--- src/rtl/cc_bus_pkg.sv ---
// Shared types and constants for the ChronoCube MCU bus bridge (cc_bus_sync).
package cc_bus_pkg;

  localparam int unsigned CC_ADDR_WIDTH_DEF  = 8;
  localparam int unsigned CC_DATA_WIDTH_DEF  = 8;
  localparam int unsigned CC_SYNC_STAGES_DEF = 2;

  localparam int unsigned               ERR_CNT_WIDTH = 8;
  localparam logic [ERR_CNT_WIDTH-1:0] ERR_CNT_MAX   = 8'hFF;

  typedef enum logic [2:0] {
    ST_IDLE      = 3'd0,
    ST_WRITE     = 3'd1,
    ST_READ_REQ  = 3'd2,
    ST_READ_WAIT = 3'd3,
    ST_DRIVE     = 3'd4,
    ST_HOLD      = 3'd5
  } cc_state_e;

  function automatic logic [ERR_CNT_WIDTH-1:0] err_cnt_inc(input logic [ERR_CNT_WIDTH-1:0] cnt);
    if (cnt == ERR_CNT_MAX) begin
      return cnt;
    end else begin
      return cnt + 8'd1;
    end
  endfunction

endpackage

--- src/rtl/cc_sync_chain.sv ---
// Multi-flop synchronizer for a group of asynchronous inputs; RST_VAL sets the
// idle level (1 for active-low strobes/select, 0 for address/data).
module cc_sync_chain #(
  parameter int unsigned WIDTH   = 1,
  parameter int unsigned STAGES  = 2,
  parameter logic        RST_VAL = 1'b0
) (
  input  logic             clk,
  input  logic             reset,
  input  logic [WIDTH-1:0] d,
  output logic [WIDTH-1:0] q
);

  logic [STAGES-1:0][WIDTH-1:0] stage_q;
  logic [STAGES-1:0][WIDTH-1:0] stage_d;

  // Shift the raw input in at stage 0; the oldest sample leaves at the top.
  always_comb begin
    stage_d = {stage_q[STAGES-2:0], d};
  end

  // Synchronizer flops.
  always_ff @(posedge clk or posedge reset) begin
    if (reset) begin
      stage_q <= {(STAGES*WIDTH){RST_VAL}};
    end else begin
      stage_q <= stage_d;
    end
  end

  assign q = stage_q[STAGES-1];

endmodule

--- src/rtl/cc_bus_sync.sv ---
// Slave bridge from the asynchronous MCU parallel bus to the internal register space.
// Optional feature: define CC_BUS_SYNC_ERR_COUNT_EN to build the saturating error counter.
module cc_bus_sync
  import cc_bus_pkg::*;
#(
  parameter int unsigned ADDR_WIDTH  = CC_ADDR_WIDTH_DEF,
  parameter int unsigned DATA_WIDTH  = CC_DATA_WIDTH_DEF,
  parameter int unsigned SYNC_STAGES = CC_SYNC_STAGES_DEF
) (
  input  logic                     clk,
  input  logic                     reset,
  input  logic                     mcu_nsel,
  input  logic                     mcu_nrd,
  input  logic                     mcu_nwr,
  input  logic [ADDR_WIDTH-1:0]    mcu_addr,
  input  logic [DATA_WIDTH-1:0]    pin_data_in,
  output logic [DATA_WIDTH-1:0]    pin_data_out,
  output logic                     pin_sel_in,
  output logic [ADDR_WIDTH-1:0]    reg_addr,
  output logic [DATA_WIDTH-1:0]    reg_wr_data,
  output logic                     reg_wr,
  output logic                     reg_rd,
  input  logic [DATA_WIDTH-1:0]    reg_rd_data,
  input  logic                     reg_rd_valid,
  output logic [ERR_CNT_WIDTH-1:0] err_count
);

  logic [2:0]            ctrl_s;
  logic [ADDR_WIDTH-1:0] addr_s;
  logic [DATA_WIDTH-1:0] data_s;
  logic nsel_s, nrd_s, nwr_s;
  logic wr_act_s, rd_act_s, conflict_s, released_s, err_evt_s;

  cc_state_e             state_q, state_d;
  logic [ADDR_WIDTH-1:0] reg_addr_q, reg_addr_d;
  logic [DATA_WIDTH-1:0] reg_wr_data_q, reg_wr_data_d;
  logic [DATA_WIDTH-1:0] rd_buf_q, rd_buf_d;
  logic [DATA_WIDTH-1:0] pin_data_out_q, pin_data_out_d;
  logic reg_wr_q, reg_wr_d, reg_rd_q, reg_rd_d, pin_sel_q, pin_sel_d;

  cc_sync_chain #(.WIDTH(3), .STAGES(SYNC_STAGES), .RST_VAL(1'b1)) u_sync_ctrl (
    .clk(clk), .reset(reset), .d({mcu_nsel, mcu_nrd, mcu_nwr}), .q(ctrl_s)
  );
  cc_sync_chain #(.WIDTH(ADDR_WIDTH), .STAGES(SYNC_STAGES), .RST_VAL(1'b0)) u_sync_addr (
    .clk(clk), .reset(reset), .d(mcu_addr), .q(addr_s)
  );
  cc_sync_chain #(.WIDTH(DATA_WIDTH), .STAGES(SYNC_STAGES), .RST_VAL(1'b0)) u_sync_data (
    .clk(clk), .reset(reset), .d(pin_data_in), .q(data_s)
  );

  assign {nsel_s, nrd_s, nwr_s} = ctrl_s;
  assign wr_act_s   = ~nsel_s & ~nwr_s & nrd_s;
  assign rd_act_s   = ~nsel_s & ~nrd_s & nwr_s;
  assign conflict_s = ~nsel_s & ~nrd_s & ~nwr_s;
  assign released_s = nsel_s | (nrd_s & nwr_s);

  // Transaction FSM: next state, captured address/data and error events.
  always_comb begin
    state_d       = state_q;
    reg_addr_d    = reg_addr_q;
    reg_wr_data_d = reg_wr_data_q;
    rd_buf_d      = rd_buf_q;
    err_evt_s     = 1'b0;
    case (state_q)
      ST_IDLE: begin
        if (wr_act_s) begin
          state_d       = ST_WRITE;
          reg_addr_d    = addr_s;
          reg_wr_data_d = data_s;
        end else if (rd_act_s) begin
          state_d    = ST_READ_REQ;
          reg_addr_d = addr_s;
        end else if (conflict_s) begin
          state_d   = ST_HOLD;
          err_evt_s = 1'b1;
        end else begin
          state_d = ST_IDLE;
        end
      end
      ST_WRITE:    state_d = ST_HOLD;
      ST_READ_REQ: state_d = ST_READ_WAIT;
      ST_READ_WAIT: begin
        // Losing the strobe before data returns aborts; late data is then ignored in IDLE.
        if (!rd_act_s) begin
          state_d   = ST_IDLE;
          err_evt_s = 1'b1;
        end else if (reg_rd_valid) begin
          state_d  = ST_DRIVE;
          rd_buf_d = reg_rd_data;
        end else begin
          state_d = ST_READ_WAIT;
        end
      end
      ST_DRIVE: begin
        if (!rd_act_s) begin
          state_d = ST_IDLE;
        end else begin
          state_d = ST_DRIVE;
        end
      end
      ST_HOLD: begin
        if (released_s) begin
          state_d = ST_IDLE;
        end else begin
          state_d = ST_HOLD;
        end
      end
      default: state_d = ST_IDLE;
    endcase
  end

  // Registered outputs are decoded from the current state, one cycle behind it.
  always_comb begin
    reg_wr_d  = (state_q == ST_WRITE);
    reg_rd_d  = (state_q == ST_READ_REQ);
    pin_sel_d = (state_q != ST_DRIVE);
    if (state_q == ST_DRIVE) begin
      pin_data_out_d = rd_buf_q;
    end else begin
      pin_data_out_d = pin_data_out_q;
    end
  end

  // State and output registers; reset releases the pins immediately.
  always_ff @(posedge clk or posedge reset) begin
    if (reset) begin
      state_q        <= ST_IDLE;
      reg_addr_q     <= {ADDR_WIDTH{1'b0}};
      reg_wr_data_q  <= {DATA_WIDTH{1'b0}};
      rd_buf_q       <= {DATA_WIDTH{1'b0}};
      pin_data_out_q <= {DATA_WIDTH{1'b0}};
      reg_wr_q       <= 1'b0;
      reg_rd_q       <= 1'b0;
      pin_sel_q      <= 1'b1;
    end else begin
      state_q        <= state_d;
      reg_addr_q     <= reg_addr_d;
      reg_wr_data_q  <= reg_wr_data_d;
      rd_buf_q       <= rd_buf_d;
      pin_data_out_q <= pin_data_out_d;
      reg_wr_q       <= reg_wr_d;
      reg_rd_q       <= reg_rd_d;
      pin_sel_q      <= pin_sel_d;
    end
  end

  assign reg_addr     = reg_addr_q;
  assign reg_wr_data  = reg_wr_data_q;
  assign reg_wr       = reg_wr_q;
  assign reg_rd       = reg_rd_q;
  assign pin_sel_in   = pin_sel_q;
  assign pin_data_out = pin_data_out_q;

`ifdef CC_BUS_SYNC_ERR_COUNT_EN
  logic [ERR_CNT_WIDTH-1:0] err_count_q, err_count_d;

  // Saturating count of conflict and aborted-read events.
  always_comb begin
    if (err_evt_s) begin
      err_count_d = err_cnt_inc(err_count_q);
    end else begin
      err_count_d = err_count_q;
    end
  end

  // Error counter register, cleared only by reset.
  always_ff @(posedge clk or posedge reset) begin
    if (reset) begin
      err_count_q <= {ERR_CNT_WIDTH{1'b0}};
    end else begin
      err_count_q <= err_count_d;
    end
  end

  assign err_count = err_count_q;
`else
  logic unused_err_evt_s;
  assign unused_err_evt_s = err_evt_s;
  assign err_count        = {ERR_CNT_WIDTH{1'b0}};
`endif

endmodule

--- config.mk ---
export PLATFORM = ihp-sg13g2
export DESIGN_NAME = cc_bus_sync
export DESIGN_NICKNAME = d
export VERILOG_FILES = /design/src/rtl/cc_bus_pkg.sv /design/src/rtl/cc_sync_chain.sv /design/src/rtl/cc_bus_sync.sv
export SDC_FILE = /design/constraint.sdc
export NUM_CORES = 1
export LEC_CHECK = 0
export ABC_AREA = 1
export BUFFER_PORTS_ARGS = -buffer_cell sg13g2_buf_2
export CAP_MARGIN = 20
export CORE_MARGIN = 20
export CORE_UTILIZATION = 45
export DETAILED_ROUTE_END_ITERATION = 16
export PLACE_DENSITY = 0.71
export SYNTH_ARGS = -nofsm -noshare
export SYNTH_HDL_FRONTEND = slang
export SYNTH_SLANG_ARGS = --single-unit
export TNS_END_PERCENT = 1
--- constraint.sdc ---
create_clock -name clk -period 2.8 [get_ports clk]
set_clock_uncertainty 0.2 [all_clocks]
set_input_delay 0.42 -clock clk [delete_from_list [all_inputs] [get_ports clk]]
set_output_delay 0.42 -clock clk [all_outputs]
set_load 0.01 [all_outputs]
--- ihp-sg13g2_excerpts/config.mk ---
# Some lines of ihp-sg13g2/config.mk
# A value set with ?= is a default, which the design's own settings replace.
export DONT_USE_CELLS += \
sg13g2_lgcp_1 \
sg13g2_sighold \
sg13g2_slgcp_1 \
sg13g2_dfrbp_2
export CORE_MARGIN ?= 17.5
export PLACE_DENSITY ?= 0.65
export MIN_ROUTING_LAYER    ?= Metal2
export MAX_ROUTING_LAYER    ?= Metal5
--- ihp-sg13g2_excerpts/tech.lef ---
# Some lines of ihp-sg13g2/lef/sg13g2_tech.lef
LAYER Metal2
  TYPE ROUTING ;
  DIRECTION VERTICAL ;
  PITCH 0.48 ;
  WIDTH 0.20 ;
END Metal2
LAYER Metal3
  TYPE ROUTING ;
  DIRECTION HORIZONTAL ;
  PITCH 0.42 ;
  WIDTH 0.20 ;
END Metal3
LAYER Metal4
  TYPE ROUTING ;
  DIRECTION VERTICAL ;
  PITCH 0.48 ;
  WIDTH 0.20 ;
END Metal4
LAYER Metal5
  TYPE ROUTING ;
  DIRECTION HORIZONTAL ;
  PITCH 0.42 ;
  WIDTH 0.20 ;
END Metal5
# Some lines of ihp-sg13g2/lef/sg13g2_stdcell.lef
SITE CoreSite
  CLASS CORE ;
  SIZE 0.48 BY 3.78 ;
END CoreSite
--- ihp-sg13g2_excerpts/setRC.tcl ---
# Some lines of ihp-sg13g2/setRC.tcl
# Resistance in kohm and capacitance in pF, per um of wire. Final timing uses extracted values instead.
set_layer_rc -layer Metal2 -resistance 2.53519E-03 -capacitance 1.69121E-04
set_layer_rc -layer Metal3 -resistance 1.54329E-03 -capacitance 1.82832E-04
set_layer_rc -layer Metal4 -resistance 6.31424E-04 -capacitance 1.66454E-04
set_layer_rc -layer Metal5 -resistance 6.84051E-04 -capacitance 8.57431E-05
set_wire_rc -signal -resistance 2.07259E-03 -capacitance 1.73072E-04
set_wire_rc -clock -resistance 2.48603E-03 -capacitance 1.44812E-04
--- ihp-sg13g2_excerpts/cells.lib ---
/* An excerpt, not the whole library; the values are those that the flow read. Cells: for some kinds
   of gate, the type with the most total area after synthesis of run 1. It also covers part of the
   worst setup path after layout of run 1. Delay tables are given for some arcs of that path, cut to
   the rows and columns near its slews and loads. Other cells, attributes and tables are omitted. */
/* ihp-sg13g2/lib/sg13g2_stdcell_typ_1p20V_25C.lib */
library (sg13g2_stdcell_typ_1p20V_25C) {
  delay_model : table_lookup;
  capacitive_load_unit (1,pf);
  leakage_power_unit : "1pW";
  time_unit : "1ns";
  voltage_unit : "1V";
  nom_temperature : 25;
  nom_voltage : 1.2;
  operating_conditions (sg13g2_stdcell_typ_1p20V_25C) {
    process : 1;
    temperature : 25;
    voltage : 1.2;
  }
  lu_table_template (TIMING_DELAY_7x7ds1) {
    variable_1 : input_net_transition;
    variable_2 : total_output_net_capacitance;
  }
  cell (sg13g2_buf_1) {
    area : 7.2576;
    pin (X) {
      direction : "output";
      function : "A";
      max_capacitance : 0.3;
      timing () {
        related_pin : "A";
        timing_sense : positive_unate;
        timing_type : combinational;
        cell_fall (TIMING_DELAY_7x7ds1) {
          index_1 ("0.0186, 0.0966, 0.174, 0.3294");
          index_2 ("0.0234, 0.039");
          values ( \
            "0.107891, 0.142774", \
            "0.142136, 0.177085", \
            "0.163464, 0.198522", \
            "0.194589, 0.229552" \
          );
        }
      }
    }
    pin (A) {
      direction : "input";
      capacitance : 0.00226339;
      rise_capacitance : 0.00229273;
      fall_capacitance : 0.00223405;
    }
  }
  cell (sg13g2_dfrbpq_1) {
    area : 48.9888;
    cell_leakage_power : 510.516;
    pin (Q) {
      direction : "output";
      function : "IQ";
      max_capacitance : 0.3;
      timing () {
        related_pin : "CLK";
        timing_sense : non_unate;
        timing_type : rising_edge;
        cell_fall (TIMING_DELAY_7x7ds1) {
          index_1 ("0.0186, 0.0966");
          index_2 ("0.0234, 0.039, 0.0648");
          values ( \
            "0.209118, 0.243731, 0.300859", \
            "0.246853, 0.281603, 0.338701" \
          );
        }
      }
    }
    pin (CLK) {
      direction : "input";
      capacitance : 0.00276968;
      rise_capacitance : 0.00296935;
      fall_capacitance : 0.00253673;
    }
    pin (D) {
      direction : "input";
      capacitance : 0.00141962;
      rise_capacitance : 0.00140953;
      fall_capacitance : 0.00142972;
    }
    pin (RESET_B) {
      direction : "input";
      capacitance : 0.00508666;
      rise_capacitance : 0.00509659;
      fall_capacitance : 0.00507838;
    }
    ff (IQ,IQN) {
      clear : "RESET_B'";
      clocked_on : "CLK";
      next_state : "D";
    }
  }
  cell (sg13g2_mux2_1) {
    area : 18.144;
    cell_leakage_power : 246.339;
    pin (X) {
      direction : "output";
      function : "(!S*A0)+(S*A1)";
      max_capacitance : 0.3;
    }
    pin (A0) {
      direction : "input";
      capacitance : 0.00278055;
      rise_capacitance : 0.00282301;
      fall_capacitance : 0.00273808;
    }
    pin (A1) {
      direction : "input";
      capacitance : 0.00288461;
      rise_capacitance : 0.0029269;
      fall_capacitance : 0.00284232;
    }
    pin (S) {
      direction : "input";
      capacitance : 0.00505031;
      rise_capacitance : 0.00509659;
      fall_capacitance : 0.00500403;
    }
  }
  cell (sg13g2_nand2_1) {
    area : 7.2576;
    cell_leakage_power : 81.2456;
    pin (Y) {
      direction : "output";
      function : "!(A*B)";
      max_capacitance : 0.3;
    }
    pin (A) {
      direction : "input";
      capacitance : 0.00288593;
      rise_capacitance : 0.00292764;
      fall_capacitance : 0.00284422;
    }
    pin (B) {
      direction : "input";
      capacitance : 0.00297812;
      rise_capacitance : 0.00309603;
      fall_capacitance : 0.0028602;
    }
  }
  cell (sg13g2_nand3_1) {
    area : 9.072;
    pin (Y) {
      direction : "output";
      function : "!(A*B*C)";
      max_capacitance : 0.3;
      timing () {
        related_pin : "A";
        timing_sense : negative_unate;
        timing_type : combinational;
        cell_fall (TIMING_DELAY_7x7ds1) {
          index_1 ("0.0966, 0.174, 0.3294");
          index_2 ("0.001, 0.0234");
          values ( \
            "0.0694206, 0.217081", \
            "0.0856332, 0.252329", \
            "0.108146, 0.311207" \
          );
        }
      }
    }
    pin (A) {
      direction : "input";
      capacitance : 0.00287977;
      rise_capacitance : 0.00291574;
      fall_capacitance : 0.0028438;
    }
    pin (B) {
      direction : "input";
      capacitance : 0.00300949;
      rise_capacitance : 0.00311491;
      fall_capacitance : 0.00290407;
    }
    pin (C) {
      direction : "input";
      capacitance : 0.00297917;
      rise_capacitance : 0.00310025;
      fall_capacitance : 0.00285809;
    }
  }
  cell (sg13g2_nor3_2) {
    area : 16.3296;
    pin (Y) {
      direction : "output";
      function : "!(A+B+C)";
      max_capacitance : 0.6;
      timing () {
        related_pin : "A";
        timing_sense : negative_unate;
        timing_type : combinational;
        cell_rise (TIMING_DELAY_7x7ds1) {
          index_1 ("0.0966, 0.174, 0.3294");
          index_2 ("0.001, 0.0468, 0.078");
          values ( \
            "0.0948904, 0.301871, 0.439684", \
            "0.109775, 0.323608, 0.461461", \
            "0.128533, 0.362803, 0.502901" \
          );
        }
      }
    }
    pin (A) {
      direction : "input";
      capacitance : 0.00575969;
      rise_capacitance : 0.00569391;
      fall_capacitance : 0.00582547;
    }
    pin (B) {
      direction : "input";
      capacitance : 0.0057518;
      rise_capacitance : 0.00575015;
      fall_capacitance : 0.00575344;
    }
    pin (C) {
      direction : "input";
      capacitance : 0.00557185;
      rise_capacitance : 0.00574315;
      fall_capacitance : 0.00540054;
    }
  }
  cell (sg13g2_o21ai_1) {
    area : 9.072;
    cell_leakage_power : 126.64;
    pin (Y) {
      direction : "output";
      function : "!((A1+A2)*B1)";
      max_capacitance : 0.3;
      timing () {
        related_pin : "A2";
        timing_sense : negative_unate;
        timing_type : combinational;
        cell_rise (TIMING_DELAY_7x7ds1) {
          index_1 ("0.0966, 0.174, 0.3294");
          index_2 ("0.001, 0.0234, 0.039");
          values ( \
            "0.0878974, 0.251992, 0.359716", \
            "0.108542, 0.286795, 0.394957", \
            "0.138326, 0.351492, 0.466028" \
          );
        }
      }
    }
    pin (A1) {
      direction : "input";
      capacitance : 0.00337155;
      rise_capacitance : 0.00346418;
      fall_capacitance : 0.00327892;
    }
    pin (A2) {
      direction : "input";
      capacitance : 0.0033406;
      rise_capacitance : 0.00352754;
      fall_capacitance : 0.00315366;
    }
    pin (B1) {
      direction : "input";
      capacitance : 0.00320963;
      rise_capacitance : 0.00329962;
      fall_capacitance : 0.00311964;
    }
  }
}
* The excerpt's cells in the synthesized netlist of run 1
Instances and area:
- dfrbpq_1 | count 76, area 3723.1 um^2
- nand2_1 | count 40, area 290.3 um^2
- mux2_1 | count 8, area 145.2 um^2
- o21ai_1 | count 16, area 145.2 um^2
- nand3_1 | count 11, area 99.8 um^2
- buf_1 | count 8, area 58.1 um^2
- nor3_2 | count 2, area 32.7 um^2
- types not in the excerpt (12) | count 48, area 390.1 um^2
- total | count 209, area 4884.4 um^2

* Slew, load and delay along the final worst setup path of run 1
With extracted wires. A load is pins plus wire; the timer also models wire resistance, so a delay can differ from the table's value at that load.
Launch: path type register to register, clock arrival at the launching flip-flop 0.3247 ns
Arcs:
- dfrbpq_1 | pins CLK->Q, transitions rise->fall, wire delay to the input 0.0000 ns, input slew 0.0320 ns, load 0.0300 pF, arc delay 0.2302 ns, output arrival 0.5548 ns
- nor3_2 | pins A->Y, transitions fall->rise, wire delay to the input 0.0003 ns, input slew 0.0976 ns, load 0.0151 pF, arc delay 0.1587 ns, output arrival 0.7138 ns
- nand3_1 | pins A->Y, transitions rise->fall, wire delay to the input 0.0002 ns, input slew 0.1295 ns, load 0.0213 pF, arc delay 0.2173 ns, output arrival 0.9313 ns
- buf_1 | pins A->X, transitions fall->fall, wire delay to the input 0.0002 ns, input slew 0.2047 ns, load 0.0334 pF, arc delay 0.1918 ns, output arrival 1.1234 ns
- buf_1 | pins A->X, transitions fall->fall, wire delay to the input 0.0002 ns, input slew 0.1105 ns, load 0.0327 pF, arc delay 0.1666 ns, output arrival 1.2901 ns
- o21ai_1 | pins A2->Y, transitions fall->rise, wire delay to the input 0.0005 ns, input slew 0.1073 ns, load 0.0046 pF, arc delay 0.1173 ns, output arrival 1.4079 ns
End of the path: arrival time 1.4080 ns, required time 2.7949 ns, path slack 1.3869 ns

==> results of run 1 <==
routing by layer:
metal / part of all wire, % / global-route usage, % / up-vias
Metal2: 62 / 14.2 / 704
Metal5: 0 / 0 / -
Metal1: - / - / 944
Metal3: 38 / 7.08 / 8
Metal4: 0.58 / 0 / 0
synthesized netlist by cell type, types with 2 or more instances:
cell type,count
o21ai_1,16
buf_1,8
buf_8,3
nand3_1,11
nor2_1,5
mux2_1,8
buf_4,2
nand2_2,3
inv_1,26
nor3_2,2
nand2_1,40
nor2b_1,3
dfrbpq_1,76
worst max-delay path, delay by kind of cell, from the launching register on:
kind / cells / cell delay, ns
AOI/OAI and AO/OA: 1 / 0.12
and+or+nand+nor: 2 / 0.38
buffers and inverters: 2 / 0.36
DFF: 1 / 0.23
sequential cells by signal (all words and copies together), names as in the netlist, 3 cells and up:
signal	flops
rd_buf_q	8
u_sync_ctrl.q	3
state_q	3
u_sync_data.q	8
u_sync_addr.stage_d	8
reg_addr	8
u_sync_data.stage_d	8
reg_wr_data	8
u_sync_ctrl.stage_d	3
u_sync_addr.q	8
pin_data_out	8
cells in the final DEF (no fill, tap or decap), types with 2 or more instances in the layout:
cell type / count
dfrbpq_1: 76
inv_1: 30
nor2_1: 5
buf_1: 19
nand3_1: 11
nor2b_1: 3
mux2_1: 8
nor3_2: 2
o21ai_1: 16
nand2_2: 3
buf_8: 16
tielo: 8
nand2_1: 40
buf_2: 56
dlygate4sd3_1: 35
repair_timing:
action	4_1_cts	5_1_grt
hold buffers	35	0
hold endpoints to repair	35	0
gates resized for setup	0	0
setup buffers	0	0
cell families (layout without fill, tap and decap cells):
group	Yosys count	count (layout)	share of synthesized area [%]
simple gates	66	66	11.0
other cells	1	8	0.149
buf+inv	41	158	6.46
compound gates	17	17	3.16
mux	8	8	2.97
flops	76	76	76.2
power groups by stage:
stage	sequential, mW	clock, mW	combinational [mW]
after floorplan	1.83	0	0.177
after global placement	1.80	0	0.363
after detailed placement	1.81	0	0.372
after CTS	1.79	0.710	0.404
after global routing	1.80	0.755	0.440
final	1.79	0.701	0.391
worst min-delay path by stage:
stage,from,to,slack (ns)
6_report,u_sync_addr.stage_d[12],u_sync_addr.q[4],-0.002
3_5_place_dp,u_sync_data.stage_d[15],u_sync_data.q[7],-0.02
4_1_cts,u_sync_addr.stage_d[14],u_sync_addr.q[6],0.0001
5_1_grt,u_sync_addr.stage_d[14],u_sync_addr.q[6],0.005
3_3_place_gp,u_sync_data.stage_d[14],u_sync_data.q[6],-0.02
2_1_floorplan,u_sync_addr.stage_d[8],u_sync_addr.q[0],-0.02
per-stage QoR:
step                      instances  power [mW]  worst slack (ns)  hold WS [ns]
after detailed placement        277        2.18              1.19       -0.0158
final                           333        2.88              1.39      -0.00156
after global placement          277        2.17              1.22       -0.0163
after CTS                       333        2.91              1.38      0.000101
after global routing            333        3.00              1.26       0.00550
after floorplan                 216        2.01             0.651       -0.0164
final cells by class:
| cell class | count | area [um^2] |
|---|---|---|
| Fill cell | 477 | 3790 |
| Sequential cell | 76 | 3720 |
| Timing Repair Buffer | 110 | 1220 |
| Multi-Input combinational cell | 91 | 838 |
| Clock buffer | 17 | 392 |
| Inverter | 27 | 149 |
| Tie cell | 8 | 58.1 |
| Clock inverter | 4 | 21.8 |
==> flow_metrics.py, run 1 <==
metrics = {
    "run_status": {
        "status": "complete, but fails checks",
        "violations": "hold timing, fanout limit",
    },
    "worst_hold_path": {
        "hold_depth": 0,
        "hp-class": "flop to flop",
    },
    "sta": {
        "fin_setup_tns_ns": 0,
        "drv_fanout": 1,
        "hold_violations": 2,
        "drv_slew": 0,
        "setup_viol_count_final": 0,
        "relSlewSlack_pct": 90.7,
        "finalCritPeriodShare_pct": 50.5,
        "rsz0062_at_grt": "false",
        "fin_crit_ns": 1.41,
        "max_freq_mhz": 708,
        "tightestPinTransition_ns": 0.233,
        "whs_ns": -0.00156,
    },
    "route": {
        "wl_metal3_mm": 2.77,
        "antenna_left": 0,
        "wl_metal2_mm": 4.54,
        "drc": 0,
        "wl_metal4_um": 43,
        "vias_per_cell": 4.97,
        "wl_per_cell_um": 22.1,
        "first_iter_violations": 55,
        "drt-total-wl_mm": 7.35,
        "dr.pass1.iters": 4,
        "vias": 1656,
    },
    "power_and_ir_drop": {
        "p_comb_share_pct": 13.5,
        "p_leak_nw": 290,
        "peakVddDrop_mv": 3.36,
        "power.density_nw_per_um2": 451,
        "p_sw_share_pct": 18.0,
        "clockPowerShare_pct": 24.3,
        "seq_power_share_pct": 62.1,
        "p_sw_uw": 519,
        "internal_power_mw": 2.36,
    },
    "finish": {
        "final_area_um2": 6400,
        "fin_nets": 361,
        "n_antenna_cell": 0,
        "syn_to_final_growth_pct": 31.0,
        "layout-drive-gt1-share_pct": 24.0,
        "post-route-util_pct": 62.8,
    },
    "critical_path": {
        "crit_chain": "nor3_2, nand3_1, buf_1, buf_1, o21ai_1",
        "cp-start-kind": "flop",
        "rrSetupSlack_ns": 1.39,
        "timing.rr.end": "reg_wr_data[7]",
        "crit_end": "reg_wr_data[7]",
        "critPathKind": "flop to flop",
        "path_common_cell": "buf_1",
        "arrival_ns": 1.41,
        "cp-end-kind": "flop",
        "cp_max_fo": 8,
        "r2r-start": "state_q[2]",
        "timing.critical_path.from": "state_q[2]",
        "worst_path_largest_cell_delay_ns": 0.23,
        "critPathSlowestCell": "dfrbpq_1",
        "ff2ff_path_depth": 5,
        "cp.required_ns": 2.79,
    },
    "clocking": {
        "htree_levels": 4,
        "clk_latency_ns": 0.33,
        "ctsLongestPathBuffers": 2,
        "cts_tree": "built",
        "cts_root_buf": "buf_4",
        "numCtsBuffers": 17,
        "cts_sinks": 76,
        "clk_pin_slew_ns": 0.03,
    },
    "logic_synthesis": {
        "syn_area_um2": 4880,
        "syn_area_per_cell_um2": 23.4,
        "synth_area_leaders": "dfrbpq_1, nand2_1, mux2_1",
        "synth_top_area_share_pct": 76.2,
        "ys_seq_area_share_pct": 76.2,
        "synthCells": 209,
        "ys_ff_latch": 76,
        "synth_ff_type": "dfrbpq_1",
        "yosysTopAreaCell": "dfrbpq_1",
        "synth.distinct_cells": 19,
        "yosysWarnings": 1,
    },
    "floorplanning": {
        "die_height_um": 144,
        "ios": 65,
        "taps": 0,
        "row_count": 26,
        "die_x_um": 144,
        "design.die.area_um2": 20800,
        "core_area_um2": 10200,
        "start_util_pct": 47.9,
    },
    "placed_design": {
        "io_buffer_count": 56,
        "placed_area_um2": 5410,
        "gp_congestion": 0.528,
        "dp_hpwl_mm": 5.22,
    },
    "grt": {
        "grt_max_degree": 17,
        "grt_pass1_wl_mm": 11.6,
        "track_usage_pct": 5.10,
        "antenna_found_initial": 0,
        "grt_overflow": 0,
        "grt_pass1_vias": 1816,
    },
    "run": {
        "maxCapViolCount": 0,
    },
}
Power figures use the tool's default switching activity.
==> inputs of run 2 (changes only) <==
--- a/config.mk
+++ b/config.mk
@@ -5,7 +5,7 @@
 export SDC_FILE = /design/constraint.sdc
 export NUM_CORES = 1
 export LEC_CHECK = 0
-export ABC_AREA = 1
+export ABC_AREA = 0
 export BUFFER_PORTS_ARGS = -buffer_cell sg13g2_buf_2
 export CAP_MARGIN = 20
 export CORE_MARGIN = 20
==> constraint.sdc (replaced) <==
create_clock -name clk -period 1.4 [get_ports clk]
set_clock_uncertainty 0.2 [all_clocks]
set_input_delay 0.21 -clock clk [delete_from_list [all_inputs] [get_ports clk]]
set_output_delay 0.21 -clock clk [all_outputs]
set_load 0.01 [all_outputs]
==> run 2 against run 1 <==
The flow still finishes with violations (hold timing, fanout limit). Global-route usage increased by 0.21 points. Clock-buffer cell count unchanged. Combinational power increased by 120%. Sequential share of layout area decreased by 0.70 points. Cell count decreased by 12%. Cell area increased by 1.2%. Utilization increased by 1.7 points. Synthesized area decreased by 2.7%. Total power increased by 110%. Flip-flop and latch count unchanged. Via count decreased by 10%. Synthesized cell count decreased by 24%. Critical path type unchanged. Largest cell class unchanged. Largest power group unchanged.
==> flow_metrics.py, run 2 <==
metrics = {
    "finish": {
        "n_antenna_cell": 0,
        "syn_to_final_growth_pct": 36.4,
        "fin_cells": 292,
        "final_area_um2": 6480,
        "final_cell_mix": "dfrbpq_1, buf_2, dlygate4sd3_1",
        "layout-drive-gt1-share_pct": 29.1,
        "fin_nets": 320,
        "final_common_cell": "dfrbpq_1",
    },
    "critical_path": {
        "crit_end": "rd_buf_q[4]",
        "rrSetupSlack_ns": 0.13,
        "cp-start-kind": "flop",
        "arrival_ns": 1.29,
        "cp.required_ns": 1.41,
        "timing.rr.end": "rd_buf_q[4]",
        "cp-end-kind": "flop",
        "cp_max_fo": 8,
        "critPathKind": "flop to flop",
        "ff2ff_path_depth": 5,
        "timing.critical_path.from": "state_q[0]",
        "r2r-start": "state_q[0]",
    },
    "sta": {
        "relSlewSlack_pct": 91.5,
        "hold_violations": 1,
        "fin_setup_tns_ns": 0,
        "fin_ws_ns": 0.129,
        "setup_viol_count_final": 0,
        "drv_fanout": 1,
        "tightestPinTransition_ns": 0.214,
        "fin_crit_ns": 1.27,
        "max_freq_mhz": 787,
        "drv_slew": 0,
        "whs_ns": -0.00110,
        "rsz0062_at_grt": "false",
        "finalCritPeriodShare_pct": 90.8,
    },
    "placed_design": {
        "io_buffer_count": 56,
        "placed_area_um2": 5360,
        "dp.cells": 228,
        "gp_congestion": 0.568,
        "place_ws_ns": 0.141,
        "dp_hpwl_mm": 5.10,
    },
    "worst_hold_path": {
        "min_from": "u_sync_data.stage_d[11]",
        "hp-class": "flop to flop",
    },
    "clocking": {
        "clk_pin_slew_ns": 0.03,
        "cts_root_buf": "buf_4",
        "htree_levels": 4,
        "numCtsBuffers": 17,
        "ctsLongestPathBuffers": 2,
        "clk_latency_ns": 0.33,
        "cts_sinks": 76,
        "cts_tree": "built",
        "postCtsSetupRepairBufs": 0,
    },
    "floorplanning": {
        "core_area_um2": 10000,
        "die_height_um": 143,
        "ios": 65,
        "design.die.area_um2": 20400,
        "row_count": 26,
        "start_util_pct": 47.3,
        "die_x_um": 143,
        "taps": 0,
    },
    "route": {
        "antenna_left": 0,
        "wl_metal2_mm": 4.20,
        "drt-total-wl_mm": 7.34,
        "first_iter_violations": 37,
        "wl_metal4_um": 9,
        "vias_per_cell": 5.10,
        "drc": 0,
        "vias": 1488,
        "wl_per_cell_um": 25.1,
        "wl_metal3_mm": 3.13,
        "dr.pass1.iters": 3,
    },
    "logic_synthesis": {
        "synth_ff_type": "dfrbpq_1",
        "synth_top_area_share_pct": 78.4,
        "yosysWarnings": 1,
        "syn_area_per_cell_um2": 30.1,
        "synth_commonest_cells": "dfrbpq_1, mux2_1, buf_1, inv_1, a21oi_1",
        "yosysMostFrequentCell": "dfrbpq_1",
        "yosysTopAreaCell": "dfrbpq_1",
        "synthCells": 158,
        "syn_area_um2": 4750,
        "ys_ff_latch": 76,
        "ys_seq_area_share_pct": 78.4,
        "synth.distinct_cells": 23,
        "synth_area_leaders": "dfrbpq_1, mux2_1, buf_1",
    },
    "grt": {
        "grt_overflow": 0,
        "grt_pass1_vias": 1635,
        "grt_max_degree": 17,
        "grt_pass1_wl_mm": 11.2,
        "antenna_found_initial": 0,
        "track_usage_pct": 5.31,
    },
    "power_and_ir_drop": {
        "peakVddDrop_mv": 10.1,
        "power.density_nw_per_um2": 915,
        "p_leak_nw": 282,
    },
    "run_status": {
        "violations": "hold timing, fanout limit",
        "status": "complete, but fails checks",
    },
    "run": {
        "maxCapViolCount": 0,
    },
}
## run 2: cell count changes after synthesis, sizes merged, moves of 2 or more
cell | previous run | this run
a21oi | 1 | 4
and2 | 0 | 2
buf | 14 | 11
inv | 27 | 8
mux2 | 8 | 32
nand2 | 43 | 5
nand3 | 11 | 1
nor2 | 6 | 3
o21ai | 16 | 3
or2 | 0 | 2
or3 | 0 | 2
## run 2: what timing repair did
item | CTS | global route
hold buffers | 43 | 0
gates resized for setup | 0 | 0
hold endpoints to repair | 46 | 0
## run 2: cells by family (layout without fill, tap and decap cells)
kind of cell | Yosys count | in the layout | share of synthesized area [%]
DFF | 76 | 76 | 78.4
muxes | 32 | 32 | 12.2
and+or+nand+nor | 22 | 22 | 4.55
buffers and inverters | 19 | 146 | 3.13
AOI/OAI and AO/OA | 8 | 8 | 1.57
other | 1 | 8 | 0.153
## run 2: layout make-up
cell class | instances | area [um^2]
Inverter | 8 | 45.4
Timing Repair Buffer | 117 | 1370
Fill cell | 447 | 3570
Sequential cell | 76 | 3720
Clock inverter | 4 | 21.8
Clock buffer | 17 | 392
Multi-Input combinational cell | 62 | 871
Tie cell | 8 | 58.1
## run 2: worst min path at each step
stage                       end  slack [ns]  cells past startpoint
2_1_floorplan  u_sync_addr.q[0]       -0.02                      0
3_3_place_gp   u_sync_data.q[6]       -0.02                      0
3_5_place_dp   u_sync_addr.q[1]       -0.02                      0
4_1_cts        u_sync_data.q[3]       0.003                      0
5_1_grt        u_sync_data.q[6]      0.0002                      0
6_report       u_sync_data.q[3]      -0.001                      0
## run 2: where the power goes
part           internal [mW]  total (mW)  switching, mW
Clock                  0.868        1.39          0.526
Sequential              3.50        3.65          0.151
Combinational          0.531       0.878          0.348
Total                   4.90        5.93           1.03
## run 2: metrics by stage
stage	hold WS [ns]	power, mW	utilization [%]
final	-0.00110	5.93	64.5
after global routing	0.000206	6.15	64.5
after CTS	0.00300	5.98	64.5
after detailed placement	-0.0158	4.51	53.4
after global placement	-0.0164	4.48	53.4
after floorplan	-0.0164	4.11	-
## run 2: layer usage
layer | part of all wire (%) | global-route usage (%) | up-vias
Metal5 | 0 | 0 | -
Metal4 | 0.12 | 0 | 0
Metal3 | 43 | 8.11 | 4
Metal2 | 57 | 13.8 | 638
Metal1 | - | - | 846
## run 2: critical path, cell delays in order, from the launching register on
cell and delay [ns]:
dfrbpq_1 0.25, nand2_1 0.08, nor4_1 0.15, and2_1 0.14, buf_2 0.15, mux2_1 0.19
==> inputs of run 3 (changes only) <==
--- a/config.mk
+++ b/config.mk
@@ -10,8 +10,10 @@
 export CAP_MARGIN = 20
 export CORE_MARGIN = 20
 export CORE_UTILIZATION = 45
+export CTS_BUF_LIST = sg13g2_buf_8 sg13g2_buf_16
 export DETAILED_ROUTE_END_ITERATION = 16
 export PLACE_DENSITY = 0.71
+export SETUP_SLACK_MARGIN = 0.2
 export SYNTH_ARGS = -nofsm -noshare
 export SYNTH_HDL_FRONTEND = slang
 export SYNTH_SLANG_ARGS = --single-unit
==> run 3 against run 2 <==
The flow still finishes with violations (hold timing, fanout limit). Cell count is 2.1% higher. Clock power is 73% higher. Total power is 18% higher. Fmax is 4.2% higher. Via count is 1.7% higher. Largest cell class unchanged. Register-to-register slack better by 0.05 ns. Global-route usage is 0.23 points higher. Routed wire length is 3.8% higher. Hold slack worse by 0.0049 ns.
==> flow_metrics.py, run 3 (same netlist as run 2, synthesis figures left out) <==
metrics = {
    "finish": {
        "fill_cells": 407,
        "fin_cells": 298,
        "fin_nets": 326,
        "n_antenna_cell": 0,
        "final_cell_mix": "dfrbpq_1, buf_2, dlygate4sd3_1",
        "syn_to_final_growth_pct": 46.1,
        "post-route-util_pct": 69.1,
        "layout-drive-gt1-share_pct": 29.9,
        "final_common_cell": "dfrbpq_1",
    },
    "critical_path": {
        "rrSetupSlack_ns": 0.18,
        "timing.critical_path.from": "state_q[0]",
        "path_buf_inv": 1,
        "cp-start-kind": "flop",
        "cp.required_ns": 1.38,
        "critPathKind": "flop to flop",
        "cp_top_family": "simple AND/OR/NAND/NOR gates",
        "worst_path_largest_cell_delay_ns": 0.25,
        "cp_max_fo": 8,
        "r2r-start": "state_q[0]",
        "critPathSlowestCell": "dfrbpq_1",
        "crit_chain": "nand2_1, nor4_2, and2_1, buf_4, mux2_1",
        "cp-end-kind": "flop",
        "arrival_ns": 1.20,
    },
    "clocking": {
        "clk_latency_ns": 0.29,
        "numCtsBuffers": 17,
        "cts_root_buf": "buf_8",
        "htree_levels": 4,
        "clk_pin_slew_ns": 0.03,
        "cts_sinks": 76,
        "cts_tree": "built",
        "ctsLongestPathBuffers": 2,
    },
    "sta": {
        "hold_violations": 2,
        "drv_fanout": 1,
        "drv_slew": 0,
        "rsz0062_at_grt": "true",
        "fin_crit_ns": 1.22,
        "relSlewSlack_pct": 92.7,
        "whs_ns": -0.00597,
        "tightestPinTransition_ns": 0.182,
        "fin_setup_tns_ns": 0,
        "max_freq_mhz": 820,
        "setup_viol_count_final": 0,
        "fin_ws_ns": 0.180,
        "finalCritPeriodShare_pct": 87.1,
    },
    "route": {
        "first_iter_violations": 65,
        "drt-total-wl_mm": 7.61,
        "wl_metal3_mm": 2.94,
        "antenna_left": 0,
        "wl_per_cell_um": 25.5,
        "wl_metal2_mm": 4.57,
        "vias_per_cell": 5.08,
        "vias": 1514,
        "drc": 0,
        "dr.pass1.iters": 4,
        "wl_metal4_um": 100,
    },
    "floorplanning": {
        "core_area_um2": 10000,
        "design.die.area_um2": 20400,
        "die_x_um": 143,
        "start_util_pct": 47.3,
        "row_count": 26,
        "die_height_um": 143,
        "ios": 65,
        "taps": 0,
    },
    "power_and_ir_drop": {
        "peakVddDrop_mv": 7.19,
        "power.density_nw_per_um2": 1000,
        "p_leak_nw": 269,
    },
    "run_status": {
        "violations": "hold timing, fanout limit",
        "status": "complete, but fails checks",
    },
    "placed_design": {
        "place_ws_ns": 0.156,
        "dp.cells": 228,
        "dp_hpwl_mm": 5.10,
        "io_buffer_count": 56,
        "gp_congestion": 0.513,
    },
    "grt": {
        "grt_pass1_wl_mm": 11.5,
        "antenna_found_initial": 0,
        "track_usage_pct": 5.54,
        "grt_pass1_vias": 1680,
        "grt_max_degree": 17,
        "grt_overflow": 0,
    },
    "run": {
        "maxCapViolCount": 0,
    },
    "worst_hold_path": {
        "hp-class": "flop to flop",
        "min_from": "u_sync_data.stage_d[11]",
    },
}
-- run 3: where the power goes --
| part | internal [mW] | switching, mW | total (mW) |
|---|---|---|---|
| sequential | 3.51 | 0.156 | 3.66 |
| clock | 1.72 | 0.687 | 2.40 |
| combinational | 0.542 | 0.361 | 0.903 |
| total | 5.76 | 1.20 | 6.97 |
-- run 3: layout make-up --
type / instances / area (um^2) / area share [%]
flip-flops and latches: 76 / 3720 / 53.7
repair buffers: 123 / 1460 / 21.0
multi-input cells: 62 / 882 / 12.7
clock buffers: 17 / 749 / 10.8
tie cells: 8 / 58.1 / 0.837
inverters: 8 / 49.0 / 0.706
clock inverters: 4 / 21.8 / 0.314
-- run 3: through the flow --
step | power [mW] | instance area, um^2
6_report | 6.97 | 6940
5_1_grt | 7.20 | 6940
4_1_cts | 7.00 | 6890
3_5_place_dp | 4.51 | 5360
3_3_place_gp | 4.48 | 5360
2_1_floorplan | 4.11 | 4810
-- run 3: metal layers --
metal	share of wire (%)	track usage [%]
Metal5	0	0
Metal4	1.3	0
Metal3	39	7.21
Metal2	60	16.0
-- run 3: worst paths after layout --
path | to | cells after the start
setup / recovery | rd_buf_q[3] | 5
hold / removal | u_sync_data.q[3] | 0
setup reg to reg | rd_buf_q[3] | 5
hold reg to reg | u_sync_data.q[3] | 0
max in group asynchronous | u_sync_ctrl.q[0] | 5
min in group asynchronous | u_sync_data.stage_d[15] | 3
-- run 3: repair_timing --
action,in CTS,in global routing
endpoints found under the hold margin,49,0
setup buffers,0,3
setup endpoints to repair,14,26
resized for setup,2,1
hold buffers,46,0
-- run 3: worst reg2reg max path: cells and delay by family (launching register included) --
family,cells,stage delay (ns)
and+or+nand+nor,3,0.36
DFF,1,0.25
muxes,1,0.16
buffers and inverters,1,0.13
